### src/rtl/cmos_spi_slave.sv
// SPI mode-0 responder that serves 26-bit command frames from an internal 16-bit register file.
// SCLK/SS_N/MOSI are oversampled on clk_input; all decisions use the synchronized copies.
module cmos_spi_slave #(
  parameter int REG_DEPTH = 64
) (
  input  logic        clk_input,
  input  logic        reset_n,
  input  logic        SCLK,
  input  logic        SS_N,
  input  logic        MOSI,
  output logic        MISO,
  output logic        miso_oe,
  output logic        reg_wr_pulse,
  output logic [8:0]  reg_wr_addr,
  output logic [15:0] reg_wr_data,
  output logic        frame_error
);

  // state  | meaning
  // IDLE   | waiting for SS_N fall
  // ADDR   | address bits (SCLK rises 1..9)
  // RW     | read/write bit (rise 10)
  // DATA   | data bits (rises 11..26)
  // DONE   | more than 26 rises, frame will be rejected
  typedef enum logic [2:0] {S_IDLE, S_ADDR, S_RW, S_DATA, S_DONE} state_t;

  localparam int AW = (REG_DEPTH > 1) ? $clog2(REG_DEPTH) : 1;

  state_t      state, state_nxt;
  logic [2:0]  sclk_sync, ss_sync;
  logic [1:0]  mosi_sync;
  logic [25:0] shift_reg;
  logic [4:0]  cnt, cnt_inc;
  logic [15:0] rd_shift, rd_word;
  logic        rd_armed;
  logic [15:0] regs [REG_DEPTH];

  logic sclk_rise, sclk_fall, ss_rise, ss_fall, ss_active, mosi_bit;
  logic busy, clr_frame, shift_en, load_rd, out_en, end_frame, commit, err;

  // SS_N sync resets low so a select held low across reset release never looks like a fall
  always_ff @(posedge clk_input or negedge reset_n) begin
    if (!reset_n) begin
      sclk_sync <= '0;
      ss_sync   <= '0;
      mosi_sync <= '0;
    end else begin
      sclk_sync <= {sclk_sync[1:0], SCLK};
      ss_sync   <= {ss_sync[1:0], SS_N};
      mosi_sync <= {mosi_sync[0], MOSI};
    end
  end

  assign sclk_rise = sclk_sync[1] & ~sclk_sync[2];
  assign sclk_fall = ~sclk_sync[1] & sclk_sync[2];
  assign ss_rise   = ss_sync[1] & ~ss_sync[2];
  assign ss_fall   = ~ss_sync[1] & ss_sync[2];
  assign ss_active = ~ss_sync[1];
  assign mosi_bit  = mosi_sync[1];
  assign cnt_inc   = (cnt == 5'd31) ? cnt : cnt + 5'd1;

  always_comb begin
    rd_word = '0;
    if ({1'b0, shift_reg[8:0]} < 10'(REG_DEPTH))
      rd_word = regs[shift_reg[AW-1:0]];
  end

  always_ff @(posedge clk_input or negedge reset_n) begin
    if (!reset_n) state <= S_IDLE;
    else          state <= state_nxt;
  end

  always_comb begin
    state_nxt = state;
    case (state)
      S_IDLE: if (ss_fall) state_nxt = S_ADDR;
      default: begin
        if (ss_rise)
          state_nxt = S_IDLE;
        else if (sclk_rise && ss_active) begin
          if (cnt_inc <= 5'd9)       state_nxt = S_ADDR;
          else if (cnt_inc == 5'd10) state_nxt = S_RW;
          else if (cnt_inc <= 5'd26) state_nxt = S_DATA;
          else                       state_nxt = S_DONE;
        end
      end
    endcase
  end

  always_comb begin
    busy      = (state != S_IDLE);
    clr_frame = ((state == S_IDLE) && ss_fall) || (busy && ss_rise);
    shift_en  = busy && ss_active && sclk_rise;
    load_rd   = shift_en && (cnt == 5'd9) && !mosi_bit;
    out_en    = busy && ss_active && sclk_fall && rd_armed;
    end_frame = busy && ss_rise;
    commit    = end_frame && (cnt == 5'd26) && shift_reg[16];
    err       = end_frame && (cnt != 5'd26);
  end

  always_ff @(posedge clk_input or negedge reset_n) begin
    if (!reset_n) begin
      shift_reg    <= '0;
      cnt          <= '0;
      rd_shift     <= '0;
      rd_armed     <= 1'b0;
      MISO         <= 1'b0;
      miso_oe      <= 1'b0;
      reg_wr_pulse <= 1'b0;
      reg_wr_addr  <= '0;
      reg_wr_data  <= '0;
      frame_error  <= 1'b0;
      for (int i = 0; i < REG_DEPTH; i++) regs[i] <= '0;
    end else begin
      reg_wr_pulse <= 1'b0;
      frame_error  <= err;
      if (clr_frame) begin
        shift_reg <= '0;
        cnt       <= '0;
        rd_shift  <= '0;
        rd_armed  <= 1'b0;
        MISO      <= 1'b0;
        miso_oe   <= 1'b0;
      end else begin
        if (shift_en) begin
          shift_reg <= {shift_reg[24:0], mosi_bit};
          cnt       <= cnt_inc;
        end
        if (load_rd) begin
          rd_shift <= rd_word;
          rd_armed <= 1'b1;
        end
        // zeros shift in behind the data, so MISO rests at 0 after bit 0
        if (out_en) begin
          miso_oe  <= 1'b1;
          MISO     <= rd_shift[15];
          rd_shift <= {rd_shift[14:0], 1'b0};
        end
      end
      if (commit) begin
        reg_wr_pulse <= 1'b1;
        reg_wr_addr  <= shift_reg[25:17];
        reg_wr_data  <= shift_reg[15:0];
        if ({1'b0, shift_reg[25:17]} < 10'(REG_DEPTH))
          regs[shift_reg[17+AW-1:17]] <= shift_reg[15:0];
      end
    end
  end

endmodule
### config.mk
export PLATFORM = ihp-sg13g2
export DESIGN_NAME = cmos_spi_slave
export DESIGN_NICKNAME = d
export VERILOG_FILES = /design/src/rtl/cmos_spi_slave.sv
export SDC_FILE = /design/constraint.sdc
export NUM_CORES = 1
export LEC_CHECK = 0
export ABC_AREA = 1
export BUFFER_PORTS_ARGS = -buffer_cell sg13g2_buf_2
export CAP_MARGIN = 20
export CORE_MARGIN = 35
export CORE_UTILIZATION = 36
export DETAILED_ROUTE_END_ITERATION = 10
export PLACE_DENSITY_LB_ADDON = 0.3
export SETUP_SLACK_MARGIN = 0.02
export SLEW_MARGIN = 5
export SYNTH_ARGS = -nofsm -noshare
export SYNTH_HDL_FRONTEND = slang
export SYNTH_SLANG_ARGS = --single-unit
### constraint.sdc
create_clock -name clk_input -period 1.9 [get_ports clk_input]
set_input_delay 0.38 -clock clk_input [delete_from_list [all_inputs] [get_ports clk_input]]
set_output_delay 0.38 -clock clk_input [all_outputs]
set_load 0.05 [all_outputs]
### ihp-sg13g2_excerpts/config.mk
# Excerpt of ihp-sg13g2/config.mk
# The design's config.mk overrides what is set with ?=.
export DONT_USE_CELLS += \
sg13g2_lgcp_1 \
sg13g2_sighold \
sg13g2_slgcp_1 \
sg13g2_dfrbp_2
export CORE_MARGIN ?= 17.5
export PLACE_DENSITY ?= 0.65
export MIN_ROUTING_LAYER    ?= Metal2
export MAX_ROUTING_LAYER    ?= Metal5
### ihp-sg13g2_excerpts/tech.lef
# Excerpt of ihp-sg13g2/lef/sg13g2_tech.lef
LAYER Metal2
  TYPE ROUTING ;
  DIRECTION VERTICAL ;
  PITCH 0.48 ;
  WIDTH 0.20 ;
END Metal2
LAYER Metal3
  TYPE ROUTING ;
  DIRECTION HORIZONTAL ;
  PITCH 0.42 ;
  WIDTH 0.20 ;
END Metal3
LAYER Metal4
  TYPE ROUTING ;
  DIRECTION VERTICAL ;
  PITCH 0.48 ;
  WIDTH 0.20 ;
END Metal4
LAYER Metal5
  TYPE ROUTING ;
  DIRECTION HORIZONTAL ;
  PITCH 0.42 ;
  WIDTH 0.20 ;
END Metal5
# Excerpt of ihp-sg13g2/lef/sg13g2_stdcell.lef
SITE CoreSite
  CLASS CORE ;
  SIZE 0.48 BY 3.78 ;
END CoreSite
### ihp-sg13g2_excerpts/setRC.tcl
# Excerpt of ihp-sg13g2/setRC.tcl
# kohm/um and pF/um, for estimates until the routed wires are extracted.
set_layer_rc -layer Metal2 -resistance 2.53519E-03 -capacitance 1.69121E-04
set_layer_rc -layer Metal3 -resistance 1.54329E-03 -capacitance 1.82832E-04
set_layer_rc -layer Metal4 -resistance 6.31424E-04 -capacitance 1.66454E-04
set_layer_rc -layer Metal5 -resistance 6.84051E-04 -capacitance 8.57431E-05
set_wire_rc -signal -resistance 2.07259E-03 -capacitance 1.73072E-04
set_wire_rc -clock -resistance 2.48603E-03 -capacitance 1.44812E-04
### ihp-sg13g2_excerpts/cells.lib
/* An excerpt, not the whole library; the values are those that the flow read. It holds, for a
   selection of cell families, the type with the most total area after synthesis of the first run.
   Some cells of the worst setup path after synthesis of the first run are included. Some of that
   path's arcs have their delay table, with only the index points near the path's slews and loads.
   Further tables are examples, with their first few index points only. Other cells, attributes and
   tables are omitted. */
/* ihp-sg13g2/lib/sg13g2_stdcell_typ_1p20V_25C.lib */
library (sg13g2_stdcell_typ_1p20V_25C) {
  delay_model : table_lookup;
  capacitive_load_unit (1,pf);
  leakage_power_unit : "1pW";
  time_unit : "1ns";
  voltage_unit : "1V";
  nom_temperature : 25;
  nom_voltage : 1.2;
  operating_conditions (sg13g2_stdcell_typ_1p20V_25C) {
    process : 1;
    temperature : 25;
    voltage : 1.2;
  }
  power_lut_template (POWER_7x7ds1) {
    variable_1 : input_transition_time;
    variable_2 : total_output_net_capacitance;
  }
  lu_table_template (TIMING_DELAY_7x7ds1) {
    variable_1 : input_net_transition;
    variable_2 : total_output_net_capacitance;
  }
  power_lut_template (passive_POWER_7x1ds1) {
    variable_1 : input_transition_time;
  }
  cell (sg13g2_a21oi_1) {
    area : 9.072;
    cell_leakage_power : 114.477;
    pin (Y) {
      direction : "output";
      function : "!((A1*A2)+B1)";
      max_capacitance : 0.3;
    }
    pin (A1) {
      direction : "input";
      capacitance : 0.00301392;
      rise_capacitance : 0.00298592;
      fall_capacitance : 0.00304192;
    }
    pin (A2) {
      direction : "input";
      capacitance : 0.00304949;
      rise_capacitance : 0.00309582;
      fall_capacitance : 0.00300316;
    }
    pin (B1) {
      direction : "input";
      capacitance : 0.00287829;
      rise_capacitance : 0.0029488;
      fall_capacitance : 0.00280779;
    }
  }
  cell (sg13g2_and2_1) {
    area : 9.072;
    pin (X) {
      direction : "output";
      function : "(A*B)";
      max_capacitance : 0.3;
      timing () {
        related_pin : "A";
        timing_sense : positive_unate;
        timing_type : combinational;
        cell_rise (TIMING_DELAY_7x7ds1) {
          index_1 ("0.0186, 0.0966, 0.174");
          index_2 ("0.001, 0.0234, 0.039");
          values ( \
            "0.0662975, 0.135082, 0.178785", \
            "0.0984872, 0.168245, 0.211872", \
            "0.119611, 0.190195, 0.234048" \
          );
        }
      }
    }
    pin (A) {
      direction : "input";
      capacitance : 0.00254256;
      rise_capacitance : 0.00254437;
      fall_capacitance : 0.00254074;
    }
    pin (B) {
      direction : "input";
      capacitance : 0.00253612;
      rise_capacitance : 0.0025895;
      fall_capacitance : 0.00248274;
    }
  }
  cell (sg13g2_buf_8) {
    area : 23.5872;
    cell_leakage_power : 692.69;
    pin (X) {
      direction : "output";
      function : "A";
      max_capacitance : 2.4;
      timing () {
        related_pin : "A";
        timing_sense : positive_unate;
        timing_type : combinational;
        cell_rise (TIMING_DELAY_7x7ds1) {
          index_1 ("0.0186, 0.0966, 0.174");
          index_2 ("0.001, 0.1872");
          values ( \
            "0.0558704, 0.128711", \
            "0.0936785, 0.167695", \
            "0.118276, 0.194256" \
          );
        }
      }
    }
    pin (A) {
      direction : "input";
      capacitance : 0.00856578;
      rise_capacitance : 0.00870885;
      fall_capacitance : 0.00842272;
    }
  }
  cell (sg13g2_dfrbpq_1) {
    area : 48.9888;
    cell_leakage_power : 510.516;
    pin (Q) {
      direction : "output";
      function : "IQ";
      max_capacitance : 0.3;
      timing () {
        related_pin : "CLK";
        timing_sense : non_unate;
        timing_type : rising_edge;
        cell_rise (TIMING_DELAY_7x7ds1) {
          index_1 ("0.0186, 0.0966, 0.174");
          index_2 ("0.001, 0.0234, 0.039");
          values ( \
            "0.156312, 0.221556, 0.264872", \
            "0.193883, 0.259702, 0.303134", \
            "0.219552, 0.28525, 0.328671" \
          );
        }
      }
    }
    pin (CLK) {
      direction : "input";
      capacitance : 0.00276968;
      rise_capacitance : 0.00296935;
      fall_capacitance : 0.00253673;
      internal_power () {
        rise_power (passive_POWER_7x1ds1) {
          index_1 ("0.0186, 0.0966");
          values ( \
            "0.0110468, 0.0106605" \
          );
        }
      }
    }
    pin (D) {
      direction : "input";
      capacitance : 0.00141962;
      rise_capacitance : 0.00140953;
      fall_capacitance : 0.00142972;
    }
    pin (RESET_B) {
      direction : "input";
      capacitance : 0.00508666;
      rise_capacitance : 0.00509659;
      fall_capacitance : 0.00507838;
    }
    ff (IQ,IQN) {
      clear : "RESET_B'";
      clocked_on : "CLK";
      next_state : "D";
    }
  }
  cell (sg13g2_inv_4) {
    area : 10.8864;
    pin (Y) {
      direction : "output";
      function : "!(A)";
      max_capacitance : 1.2;
      timing () {
        related_pin : "A";
        timing_sense : negative_unate;
        timing_type : combinational;
        cell_rise (TIMING_DELAY_7x7ds1) {
          index_1 ("0.0186, 0.0966");
          index_2 ("0.001, 0.0936");
          values ( \
            "0.01671, 0.0844096", \
            "0.031066, 0.126824" \
          );
        }
      }
    }
    pin (A) {
      direction : "input";
      capacitance : 0.0112211;
      rise_capacitance : 0.0114223;
      fall_capacitance : 0.0110198;
    }
  }
  cell (sg13g2_nand2_1) {
    area : 7.2576;
    cell_leakage_power : 81.2456;
    pin (Y) {
      direction : "output";
      function : "!(A*B)";
      max_capacitance : 0.3;
    }
    pin (A) {
      direction : "input";
      capacitance : 0.00288593;
      rise_capacitance : 0.00292764;
      fall_capacitance : 0.00284422;
    }
    pin (B) {
      direction : "input";
      capacitance : 0.00297812;
      rise_capacitance : 0.00309603;
      fall_capacitance : 0.0028602;
    }
  }
  cell (sg13g2_nand3b_1) {
    area : 12.7008;
    pin (Y) {
      direction : "output";
      function : "!(!A_N*B*C)";
      max_capacitance : 0.3;
      timing () {
        related_pin : "B";
        timing_sense : negative_unate;
        timing_type : combinational;
        cell_fall (TIMING_DELAY_7x7ds1) {
          index_1 ("0.0186, 0.0966");
          index_2 ("0.001, 0.0234");
          values ( \
            "0.0562315, 0.19242", \
            "0.0810279, 0.225939" \
          );
        }
      }
    }
    pin (A_N) {
      direction : "input";
      capacitance : 0.00222256;
      rise_capacitance : 0.00225252;
      fall_capacitance : 0.00219259;
    }
    pin (B) {
      direction : "input";
      capacitance : 0.00297309;
      rise_capacitance : 0.00307879;
      fall_capacitance : 0.00286738;
    }
    pin (C) {
      direction : "input";
      capacitance : 0.00298984;
      rise_capacitance : 0.00311115;
      fall_capacitance : 0.00286853;
    }
  }
  cell (sg13g2_nor4_2) {
    area : 21.7728;
    pin (Y) {
      direction : "output";
      function : "!(A+B+C+D)";
      max_capacitance : 0.6;
      timing () {
        related_pin : "D";
        timing_sense : negative_unate;
        timing_type : combinational;
        cell_rise (TIMING_DELAY_7x7ds1) {
          index_1 ("0.0186, 0.0966");
          index_2 ("0.001, 0.0468");
          values ( \
            "0.0622659, 0.339914", \
            "0.0865372, 0.365531" \
          );
        }
      }
    }
    pin (A) {
      direction : "input";
      capacitance : 0.00575888;
      rise_capacitance : 0.00569235;
      fall_capacitance : 0.0058254;
    }
    pin (B) {
      direction : "input";
      capacitance : 0.00571716;
      rise_capacitance : 0.00569981;
      fall_capacitance : 0.0057345;
    }
    pin (C) {
      direction : "input";
      capacitance : 0.00567206;
      rise_capacitance : 0.00570015;
      fall_capacitance : 0.00564397;
    }
    pin (D) {
      direction : "input";
      capacitance : 0.00553397;
      rise_capacitance : 0.00571868;
      fall_capacitance : 0.00534926;
    }
  }
  cell (sg13g2_o21ai_1) {
    area : 9.072;
    cell_leakage_power : 126.64;
    pin (Y) {
      direction : "output";
      function : "!((A1+A2)*B1)";
      max_capacitance : 0.3;
      timing () {
        related_pin : "A2";
        timing_sense : negative_unate;
        timing_type : combinational;
        cell_rise (TIMING_DELAY_7x7ds1) {
          index_1 ("0.0186, 0.0966");
          index_2 ("0.001, 0.0234");
          values ( \
            "0.0584838, 0.216364", \
            "0.0878974, 0.251992" \
          );
        }
      }
      internal_power () {
        related_pin : "B1";
        rise_power (POWER_7x7ds1) {
          index_1 ("0.0186, 0.0966");
          index_2 ("0.001, 0.0234, 0.039");
          values ( \
            "0.00172614, 0.00224959, 0.00224182", \
            "0.00156982, 0.00200902, 0.00204874" \
          );
        }
      }
    }
    pin (A1) {
      direction : "input";
      capacitance : 0.00337155;
      rise_capacitance : 0.00346418;
      fall_capacitance : 0.00327892;
    }
    pin (A2) {
      direction : "input";
      capacitance : 0.0033406;
      rise_capacitance : 0.00352754;
      fall_capacitance : 0.00315366;
    }
    pin (B1) {
      direction : "input";
      capacitance : 0.00320963;
      rise_capacitance : 0.00329962;
      fall_capacitance : 0.00311964;
    }
  }
}
**The excerpt's cells in the synthesized netlist of the first run**

Instances and area:

| cell type | count | area (µm²) |
|---|---|---|
| dfrbpq_1 | 1,112 | 54,475.5 |
| o21ai_1 | 1,302 | 11,811.7 |
| nand2_1 | 1,470 | 10,668.7 |
| buf_8 | 200 | 4,717.4 |
| a21oi_1 | 297 | 2,694.4 |
| nand3b_1 | 33 | 419.1 |
| and2_1 | 5 | 45.4 |
| nor4_2 | 1 | 21.8 |
| inv_4 | 1 | 10.9 |
| other types (22) | 1,825 | 17,117.8 |
| all cells | 6,246 | 101,982.8 |

**Slew, load and delay along the worst setup path after synthesis of the first run**

No wires, ideal clock.

- Path kind: register to register
- Clock arrival at the launching flip-flop: 0.0000 ns

Arc by arc:

| cell type | pins | edges | input slew (ns) | fanout | output load (pF) | cell delay (ns) | output arrival (ns) |
|---|---|---|---|---|---|---|---|
| dfrbpq_1 | CLK->Q | rise->rise | 0.0000 | 1 | 0.0087 | 0.1698 | 0.1698 |
| buf_8 | A->X | rise->rise | 0.0467 | 6 | 0.0246 | 0.0788 | 0.2486 |
| nand2_2 | A->Y | rise->fall | 0.0270 | 3 | 0.0112 | 0.0530 | 0.3016 |
| nor4_2 | D->Y | fall->rise | 0.0499 | 2 | 0.0055 | 0.0996 | 0.4012 |
| and2_1 | A->X | rise->rise | 0.1109 | 1 | 0.0057 | 0.1170 | 0.5182 |
| nand2_2 | A->Y | rise->fall | 0.0396 | 1 | 0.0084 | 0.0506 | 0.5688 |
| buf_8 | A->X | fall->fall | 0.0497 | 7 | 0.0276 | 0.0873 | 0.6561 |
| inv_4 | A->Y | fall->rise | 0.0269 | 2 | 0.0045 | 0.0209 | 0.6770 |
| nand3b_1 | B->Y | rise->fall | 0.0140 | 1 | 0.0036 | 0.0702 | 0.7472 |
| buf_4 | A->X | fall->fall | 0.0601 | 4 | 0.0220 | 0.0970 | 0.8442 |
| nor2_2 | B->Y | fall->rise | 0.0329 | 1 | 0.0087 | 0.0592 | 0.9034 |
| buf_8 | A->X | rise->rise | 0.0592 | 8 | 0.0455 | 0.0931 | 0.9964 |
| nand2_2 | A->Y | rise->fall | 0.0375 | 1 | 0.0036 | 0.0387 | 1.0352 |
| buf_4 | A->X | fall->fall | 0.0329 | 5 | 0.0310 | 0.0902 | 1.1253 |
| buf_8 | A->X | fall->fall | 0.0386 | 10 | 0.0315 | 0.0834 | 1.2086 |
| o21ai_1 | A2->Y | fall->rise | 0.0280 | 1 | 0.0014 | 0.0649 | 1.2736 |

- Arrival time: 1.2736 ns
- Required time: 1.7717 ns
- Path slack: 0.4981 ns

==> results of run 1 <==
## Yosys cell counts, types with 5 or more instances
library cell  instances
a22oi_1              27
nand2b_1            301
and2_1                5
mux2_1                9
nand3_1             558
buf_16               24
a221oi_1              5
inv_2                 6
inv_1               290
nand2_1            1470
o21ai_1            1302
buf_1               141
dfrbpq_1           1112
buf_4               143
buf_2               129
nor2b_2               5
a21o_1               10
buf_8               200
nor3_1               26
a21oi_1             297
nand2_2              67
nand3b_1             33
nor2_1               74
## power breakdown
group,internal (mW),switching (mW),total (mW)
clock network,15.2,7.58,22.8
logic,1.57,3.00,4.57
registers,31.8,0.0507,31.9
total,48.7,10.6,59.3
## layout make-up
type                       instances  area share (%)
inverter                         297            1.43
sequential                      1112            47.6
timing repair buffer            1364            11.7
clock buffer                     199            7.89
multi-input combinational       4200            31.3
## worst max path at each step
stage | end | slack [ns] | cells after the start
after global placement | rd_shift[2] | -0.06 | 13
after detailed placement | rd_shift[2] | -0.35 | 15
after floorplan | regs[133] | 0.50 | 15
after CTS | rd_shift[2] | 0.001 | 13
final | rd_shift[15] | 0.09 | 17
after global routing | regs[270] | 0.01 | 10
## cells by family after synthesis
group           Yosys count  synth area share, %
flops                  1112                 53.4
mux                       9                0.160
simple gates           2548                 20.2
compound gates         1643                 14.7
buf+inv                 934                 11.5
## metal layers
layer	global-route usage (%)	share of wire (%)	wire length [um]
Metal5	0	0.016	37
Metal2	18.5	48	115000
Metal4	0.100	2.9	7000
Metal3	14.8	49	116000
## repair_timing
| action | in CTS | in global routing |
|---|---|---|
| setup buffers | 0 | 46 |
| setup endpoints to repair | 15 | 389 |
| endpoints found under the hold margin | 3 | 0 |
| hold buffers | 3 | 0 |
| pin swaps | 4 | 16 |
| gates resized for setup | 8 | 43 |
==> flow_metrics.env, run 1 <==
export IMPL_fin_crit_ns=1.81
export IMPL_fin_skew_ns=0.0163
export IMPL_synthDistinctLibCells=31
export IMPL_hold_violations=0
export IMPL_drive_gt1_share_pct=12.0
export IMPL_crit_chain="buf_8, buf_8, buf_8, buf_2, buf_1, nor2_1, nor2_1, nand2_1, nand2_1, nand2_1, nand3_1, nand3_1, nand3_1, nand3_1, nand2_1, nand2_1, nand2_1"
export IMPL_finalCoreUtilization_pct=40.6
export IMPL_via_per_inst=6.49
export IMPL_nets=7168
export IMPL_tightest_slew_ns=0.476
export IMPL_fmax_mhz=552
export IMPL_std_cell_rows=140
export IMPL_finalSetupViolations=0
export IMPL_cts_clk_slew_worst_paths_ns=0.03
export IMPL_cts_buffer_depth=4
export IMPL_finalWorstSetupSlack_ns=0.0880
export IMPL_area_growth_pct=12.1
export IMPL_synth_top_cell_by_area="dfrbpq_1"
export IMPL_cts_num_sinks=1112
export IMPL_synth_area_sq_mm=0.102
export IMPL_fin_setup_tns_ns=0
export IMPL_vdd_drop_max_mv=34.0
export IMPL_hold_ws_ns=0.189
export IMPL_power_leakage_nw=11100
export IMPL_power_density_mw_per_mm2=519
export IMPL_worstSkewPairLatency_ns=0.43
export IMPL_nFillCells=17300
export IMPL_dr_first_iter_drc_count=2332
export IMPL_total_power_mw=59.3
export IMPL_ys_seq_elements=1112
export IMPL_regToRegEndpoint="rd_shift[15]"
export IMPL_grt_ovfl_total=0
export IMPL_syn_inst=6246
export IMPL_layout_common_cells="1468 x nand2_1, 1302 x o21ai_1, 1110 x dfrbpq_1"
export IMPL_synth_ff_type="dfrbpq_1"
export IMPL_worstSetupStartpointType="register"
export IMPL_slowest_stage="nand3_1"
export IMPL_synthTopCellsByArea="dfrbpq_1 53%, o21ai_1 12%, nand2_1 10%, nand3_1 5.0%, buf_8 4.6%"
export IMPL_period_share_pct=95.4
export IMPL_cts_tree="built"
export IMPL_final_cell_count_no_fill=7172
export IMPL_coreArea_sq_mm=0.281
export IMPL_path_max_fanout=8
export IMPL_antenna_left=0
export IMPL_initial_core_util_pct=36.2
export IMPL_cp_top_family="simple AND/OR/NAND/NOR gates"
export IMPL_cts_made_buffers=188
export IMPL_grt_antenna_before_repair=1
export IMPL_io_pins=34
export IMPL_grt_pass1_wl_um=353000
export IMPL_die_height_um=602
export IMPL_grt_max_degree=17
export IMPL_dp_cells=6925
export IMPL_syn_num_nets=6251
export IMPL_cp_buffers_inverters=5
export IMPL_ys_warn_count=1
export IMPL_holdPathStages=0
export IMPL_grt_usage_pct=8.27
export IMPL_rsz0062_at_grt="no"
export IMPL_min_path_type="register to register"
export IMPL_final_common_cell="nand2_1"
export IMPL_rr_startpoint="shift_reg[2]"
export IMPL_ff2ff_setup_slack_ns=0.09
export IMPL_hp_start="sclk_sync[0]"
export IMPL_avgRoutedWirePerCell_um=33.3
export IMPL_cp_startpoint="shift_reg[2]"
export IMPL_reg2reg_depth=17
export IMPL_maxCapViolCount=0
export IMPL_synth_top_area_share_pct=53.4
export IMPL_root_buffer="buf_16"
export IMPL_gp_congestion=0.477
export IMPL_violations="max-fanout violations"
export IMPL_portBuffers=33
export IMPL_crit_type="register to register"
export IMPL_status="finished, violations left"
export IMPL_dieWidth_um=602
export IMPL_cp_end_kind="register"
export IMPL_grt_pass1_vias=47200
export IMPL_seq_area_sq_mm=0.0545
export IMPL_place_area_sq_mm=0.105
export IMPL_seq_area_frac_synth_pct=53.4
export IMPL_tap_cell_count=0
export IMPL_via_count=46500
export IMPL_crit_required_ns=2.21
export IMPL_crit_path_frequent_cell="nand2_1"
export IMPL_arrival_ns=2.13
export IMPL_slew_violations=0
export IMPL_routed_wl_um=239000
export IMPL_relSlewSlack_pct=81.0
export IMPL_largest_reg_flops=1024
export IMPL_dieArea_sq_mm=0.363
export IMPL_antennaDiodeCount=0
export IMPL_drv_fanout=1
export IMPL_hold_end="sclk_sync[1]"
export IMPL_avgSynthCellArea_sq_um=16.3
export IMPL_post_dp_hpwl_um=179000
export IMPL_firstDrtPassIters=5
export IMPL_drc=0
export IMPL_post_place_ws_ns=-0.355
export IMPL_htree_levels=5
export IMPL_max_stage_delay_ns=0.22
export IMPL_multi_input_area_sq_mm=0.0358
export IMPL_final_area_sq_mm=0.114
Note: power is estimated with default switching activity, not from simulation.
==> run 2: changes to the inputs <==
--- a/config.mk
+++ b/config.mk
@@ -9,7 +9,7 @@
 export BUFFER_PORTS_ARGS = -buffer_cell sg13g2_buf_2
 export CAP_MARGIN = 20
 export CORE_MARGIN = 35
-export CORE_UTILIZATION = 36
+export CORE_UTILIZATION = 33
 export DETAILED_ROUTE_END_ITERATION = 10
 export PLACE_DENSITY_LB_ADDON = 0.3
 export SETUP_SLACK_MARGIN = 0.02
==> flow_metrics.env, run 2 (same netlist as run 1, synthesis figures left out) <==
export IMPL_std_cell_rows=146
export IMPL_holdPathStages=0
export IMPL_htree_levels=5
export IMPL_largest_reg_flops=1024
export IMPL_grt_pass1_vias=47500
export IMPL_cts_num_sinks=1112
export IMPL_gp_congestion=0.477
export IMPL_grt_ovfl_total=0
export IMPL_antenna_left=0
export IMPL_path_max_fanout=8
export IMPL_cp_depth=15
export IMPL_fin_crit_ns=1.80
export IMPL_grt_antenna_before_repair=0
export IMPL_drive_gt1_share_pct=13.2
export IMPL_portBuffers=33
export IMPL_routed_wl_um=245000
export IMPL_crit_required_ns=2.22
export IMPL_reg2reg_depth=15
export IMPL_worstSetupStartpointType="register"
export IMPL_antennaDiodeCount=0
export IMPL_crit_path_frequent_cell="nand2_1"
export IMPL_cts_clk_slew_worst_paths_ns=0.03
export IMPL_max_stage_delay_ns=0.24
export IMPL_drv_fanout=1
export IMPL_avgRoutedWirePerCell_um=33.9
export IMPL_tap_cell_count=0
export IMPL_period_share_pct=94.9
export IMPL_dieWidth_um=626
export IMPL_total_power_mw=59.3
export IMPL_crit_chain="buf_8, buf_8, buf_8, buf_1, a21oi_1, a21oi_1, nand2b_1, nand3_1, nand3_1, nand2_1, nand2_1, nand3_1, nand2_1, nand2_1, nand2_1"
export IMPL_io_pins=34
export IMPL_final_common_cell="nand2_1"
export IMPL_die_height_um=626
export IMPL_nets=7223
export IMPL_arrival_ns=2.12
export IMPL_layout_common_cells="1458 x nand2_1, 1302 x o21ai_1, 1108 x dfrbpq_1"
export IMPL_maxCapViolCount=0
export IMPL_grt_pass1_wl_um=359000
export IMPL_power_density_mw_per_mm2=512
export IMPL_slew_violations=0
export IMPL_via_per_inst=6.48
export IMPL_cp_top_family="simple AND/OR/NAND/NOR gates"
export IMPL_coreArea_sq_mm=0.307
export IMPL_status="finished, violations left"
export IMPL_min_path_type="register to register"
export IMPL_firstDrtPassIters=5
export IMPL_dieArea_sq_mm=0.392
export IMPL_crit_type="register to register"
export IMPL_hold_violations=0
export IMPL_cts_buffer_depth=4
export IMPL_finalSetupViolations=0
export IMPL_cts_tree="built"
export IMPL_post_dp_hpwl_um=183000
export IMPL_violations="max-fanout violations"
export IMPL_relSlewSlack_pct=77.4
export IMPL_slowest_stage="nand3_1"
export IMPL_fin_setup_tns_ns=0
export IMPL_root_buffer="buf_16"
export IMPL_cts_made_buffers=188
export IMPL_fin_skew_ns=0.0347
export IMPL_cp_buffers_inverters=4
export IMPL_area_growth_pct=13.6
export IMPL_drc=0
export IMPL_grt_max_degree=17
export IMPL_power_leakage_nw=12600
export IMPL_cp_end_kind="register"
export IMPL_worstSkewPairLatency_ns=0.44
export IMPL_tightest_slew_ns=0.567
export IMPL_rsz0062_at_grt="yes"
export IMPL_initial_core_util_pct=33.2
export IMPL_fmax_mhz=555
export IMPL_grt_usage_pct=7.86
export IMPL_via_count=46800
export IMPL_dr_first_iter_drc_count=2378
export IMPL_vdd_drop_max_mv=34.4
[run 2: metrics by stage]
stage | instances | hold WS, ns | instance area, sq um | worst slack (ns) | util [%]
global placement | 6931 | 0.186 | 105000 | -0.0807 | 34.1
finish | 7227 | 0.191 | 116000 | 0.0968 | 37.8
CTS | 7156 | 0.193 | 114000 | 0.0201 | 37.2
detailed placement | 6932 | 0.186 | 105000 | -0.0648 | 34.1
global route | 7227 | 0.158 | 116000 | -0.0430 | 37.8
floorplan | 6246 | 0.184 | 102000 | 0.498 | -
[run 2: per-layer routing]
metal | vias up | wire length, um | track usage (%)
Metal1 | 23400 | - | -
Metal2 | 22600 | 120000 | 17.5
Metal3 | 815 | 118000 | 14.0
Metal5 | - | 82 | 0
Metal4 | 6 | 6390 | 0.221
[run 2: area by class of cell]
class                      count  area (sq um)
sequential                  1112         54500
fill                       19200        191000
inverter                     297          1640
clock buffer                 199          9030
timing repair buffer        1419         14800
multi-input combinational   4200         35900
[run 2: path summary, 6_finish.rpt]
check,startpoint,endpoint,slack [ns]
setup / recovery,shift_reg[2],rd_shift[6],0.1
hold / removal,ss_sync[0],ss_sync[1],0.19
setup reg to reg,shift_reg[2],rd_shift[6],0.1
hold reg to reg,ss_sync[0],ss_sync[1],0.19
max in group asynchronous,reset_n,regs[396],0.98
min in group asynchronous,reset_n,regs[47],0.38
[run 2: report_power, final]
group          switching [mW]  internal [mW]
Combinational            2.97           1.64
Sequential             0.0649           31.8
Clock                    7.57           15.2
[run 2: what timing repair did]
item | 4_1_cts | 5_1_grt
hold endpoints to repair | 3 | 0
pin swaps | 6 | 31
endpoints found under the setup margin | 338 | 806
hold buffers | 3 | 0
resized for setup | 8 | 194
setup buffers | 22 | 75
==> run 3: changes to the inputs <==
--- a/config.mk
+++ b/config.mk
@@ -13,6 +13,7 @@
 export DETAILED_ROUTE_END_ITERATION = 10
 export PLACE_DENSITY_LB_ADDON = 0.3
 export SETUP_SLACK_MARGIN = 0.02
+export SKIP_CTS_REPAIR_TIMING = 1
 export SLEW_MARGIN = 5
 export SYNTH_ARGS = -nofsm -noshare
 export SYNTH_HDL_FRONTEND = slang
==> constraint.sdc (replaced) <==
create_clock -name clk_input -period 1.9 [get_ports clk_input]
set_input_delay 0.475 -clock clk_input [delete_from_list [all_inputs] [get_ports clk_input]]
set_output_delay 0.475 -clock clk_input [all_outputs]
set_load 0.05 [all_outputs]
==> flow_metrics.env, run 3 (same netlist as run 1, synthesis figures left out) <==
export IMPL_tap_cell_count=0
export IMPL_gp_congestion=0.479
export IMPL_fmax_mhz=557
export IMPL_status="finished, violations left"
export IMPL_finalWorstSetupSlack_ns=0.104
export IMPL_hp_start="SCLK"
export IMPL_rsz0062_at_grt="yes"
export IMPL_grt_max_degree=17
export IMPL_drc=0
export IMPL_grt_pass1_wl_um=356000
export IMPL_slew_violations=0
export IMPL_layout_common_cells="1461 x nand2_1, 1302 x o21ai_1, 1110 x dfrbpq_1"
export IMPL_cp_end_kind="register"
export IMPL_tightest_slew_ns=0.530
export IMPL_drive_gt1_share_pct=12.8
export IMPL_hold_violations=0
export IMPL_hold_ws_ns=0.142
export IMPL_place_area_sq_mm=0.105
export IMPL_violations="max-fanout violations"
export IMPL_avgRoutedWirePerCell_um=33.7
export IMPL_post_place_ws_ns=-0.253
export IMPL_final_cell_count_no_fill=7207
export IMPL_io_pins=34
export IMPL_nets=7203
export IMPL_fin_skew_ns=0.0171
export IMPL_via_per_inst=6.51
export IMPL_total_power_mw=59.4
export IMPL_antennaDiodeCount=0
export IMPL_dieWidth_um=626
export IMPL_grt_antenna_before_repair=1
export IMPL_die_height_um=626
export IMPL_dieArea_sq_mm=0.392
export IMPL_dr_first_iter_drc_count=2472
export IMPL_coreArea_sq_mm=0.307
export IMPL_portBuffers=33
export IMPL_final_common_cell="nand2_1"
export IMPL_crit_type="register to register"
export IMPL_period_share_pct=94.5
export IMPL_crit_required_ns=2.19
export IMPL_min_path_type="input pin to register"
export IMPL_p_sw_share_pct=17.9
export IMPL_worstSkewPairLatency_ns=0.43
export IMPL_final_area_sq_mm=0.115
export IMPL_clockPowerShare_pct=38.4
export IMPL_drv_fanout=1
export IMPL_nFillCells=19200
export IMPL_finalSetupViolations=0
export IMPL_seq_area_sq_mm=0.0545
export IMPL_cts_tree="built"
export IMPL_grt_busiest_layer="Metal2"
export IMPL_cts_clk_slew_worst_paths_ns=0.03
export IMPL_multi_input_area_sq_mm=0.0359
export IMPL_route_metal3_wl_um=118000
export IMPL_worstSetupStartpointType="register"
export IMPL_dp_cells=6932
export IMPL_vdd_drop_max_mv=24.0
export IMPL_grt_usage_pct=7.79
export IMPL_firstDrtPassIters=5
export IMPL_seqPwrFrac_pct=53.7
export IMPL_path_max_fanout=8
export IMPL_wl_metal4_um=7260
export IMPL_rr_startpoint="cnt[4]"
export IMPL_root_buffer="buf_16"
export IMPL_area_growth_pct=13.0
export IMPL_grt_ovfl_total=0
export IMPL_cts_buffer_depth=4
export IMPL_fin_crit_ns=1.80
export IMPL_grtUsagemetal2_pct=17.5
export IMPL_cp_startpoint="cnt[4]"
export IMPL_htree_levels=5
export IMPL_largest_reg_flops=1024
export IMPL_cts_num_sinks=1112
export IMPL_metal4_usage_pct=0.112
export IMPL_finalCoreUtilization_pct=37.6
export IMPL_routed_wl_um=243000
export IMPL_combPwrFrac_pct=7.9
export IMPL_intPower_mw=48.8
export IMPL_antenna_left=0
export IMPL_post_dp_hpwl_um=182000
export IMPL_initial_core_util_pct=33.2
export IMPL_arrival_ns=2.09
export IMPL_cts_made_buffers=188
export IMPL_power_density_mw_per_mm2=515
export IMPL_grt_pass1_vias=47100
export IMPL_p_switching_mw=10.6
export IMPL_relSlewSlack_pct=78.9
export IMPL_std_cell_rows=146
export IMPL_maxCapViolCount=0
export IMPL_fin_setup_tns_ns=0
export IMPL_wl_metal2_um=118000
export IMPL_power_leakage_nw=12600
export IMPL_via_count=46900
export IMPL_gr_usage_metal3_pct=13.8
==> run 3: cell types whose count changed in the layout (fill, tap and decap cells not counted), moves of 2 or more <==
| cell | before | now |
|---|---|---|
| a21oi_2 | 3 | 6 |
| dfrbpq_1 | 1108 | 1110 |
| buf_8 | 140 | 123 |
| dfrbpq_2 | 4 | 2 |
| dlygate4sd3_1 | 3 | 0 |
| nand2_2 | 79 | 76 |
| buf_2 | 323 | 319 |
| buf_4 | 176 | 169 |
| a21oi_1 | 296 | 293 |
| buf_1 | 768 | 780 |
| nand2_1 | 1458 | 1461 |
==> run 3: final cells by class <==
cell class                 instances  area share [%]
clock buffer                     199            7.83
inverter                         297            1.42
timing repair buffer            1399            12.4
multi-input combinational       4200            31.1
sequential                      1112            47.3
==> run 3: final timing paths <==
kind	depth (start not counted)	slack [ns]	endpoint
setup / recovery	13	0.10	regs[572]
hold / removal	1	0.14	sclk_sync[0]
setup reg to reg	13	0.10	regs[572]
hold reg to reg	0	0.19	ss_sync[1]
max in group asynchronous	7	0.71	regs[654]
min in group asynchronous	3	0.50	ss_sync[2]
==> run 3: power by group through the flow <==
stage	Clock, mW	Combinational, mW	Sequential (mW)
finish	22.8	4.67	31.9
floorplan	0	2.36	32.2
global route	23.8	5.11	31.9
CTS	22.9	4.55	31.9
global placement	0	4.51	32.2
detailed placement	0	4.53	32.2
==> run 3: metal layers <==
| metal | part of all wire [%] | vias up |
|---|---|---|
| Metal1 | - | 23400 |
| Metal2 | 48 | 22500 |
| Metal3 | 48 | 1007 |
| Metal4 | 3.0 | 25 |
| Metal5 | 0.077 | - |
==> run 3: critical path, cell delays in order, from the launching register on <==
cell and delay (ns):
dfrbpq_2 0.20, nand2_2 0.07, nor4_2 0.18, and2_1 0.14, nand2_2 0.11, nor3_2 0.14
buf_8 0.11, and2_1 0.08, buf_4 0.14, nand2_2 0.10, buf_1 0.14, buf_1 0.13
nand2_1 0.06, o21ai_1 0.06
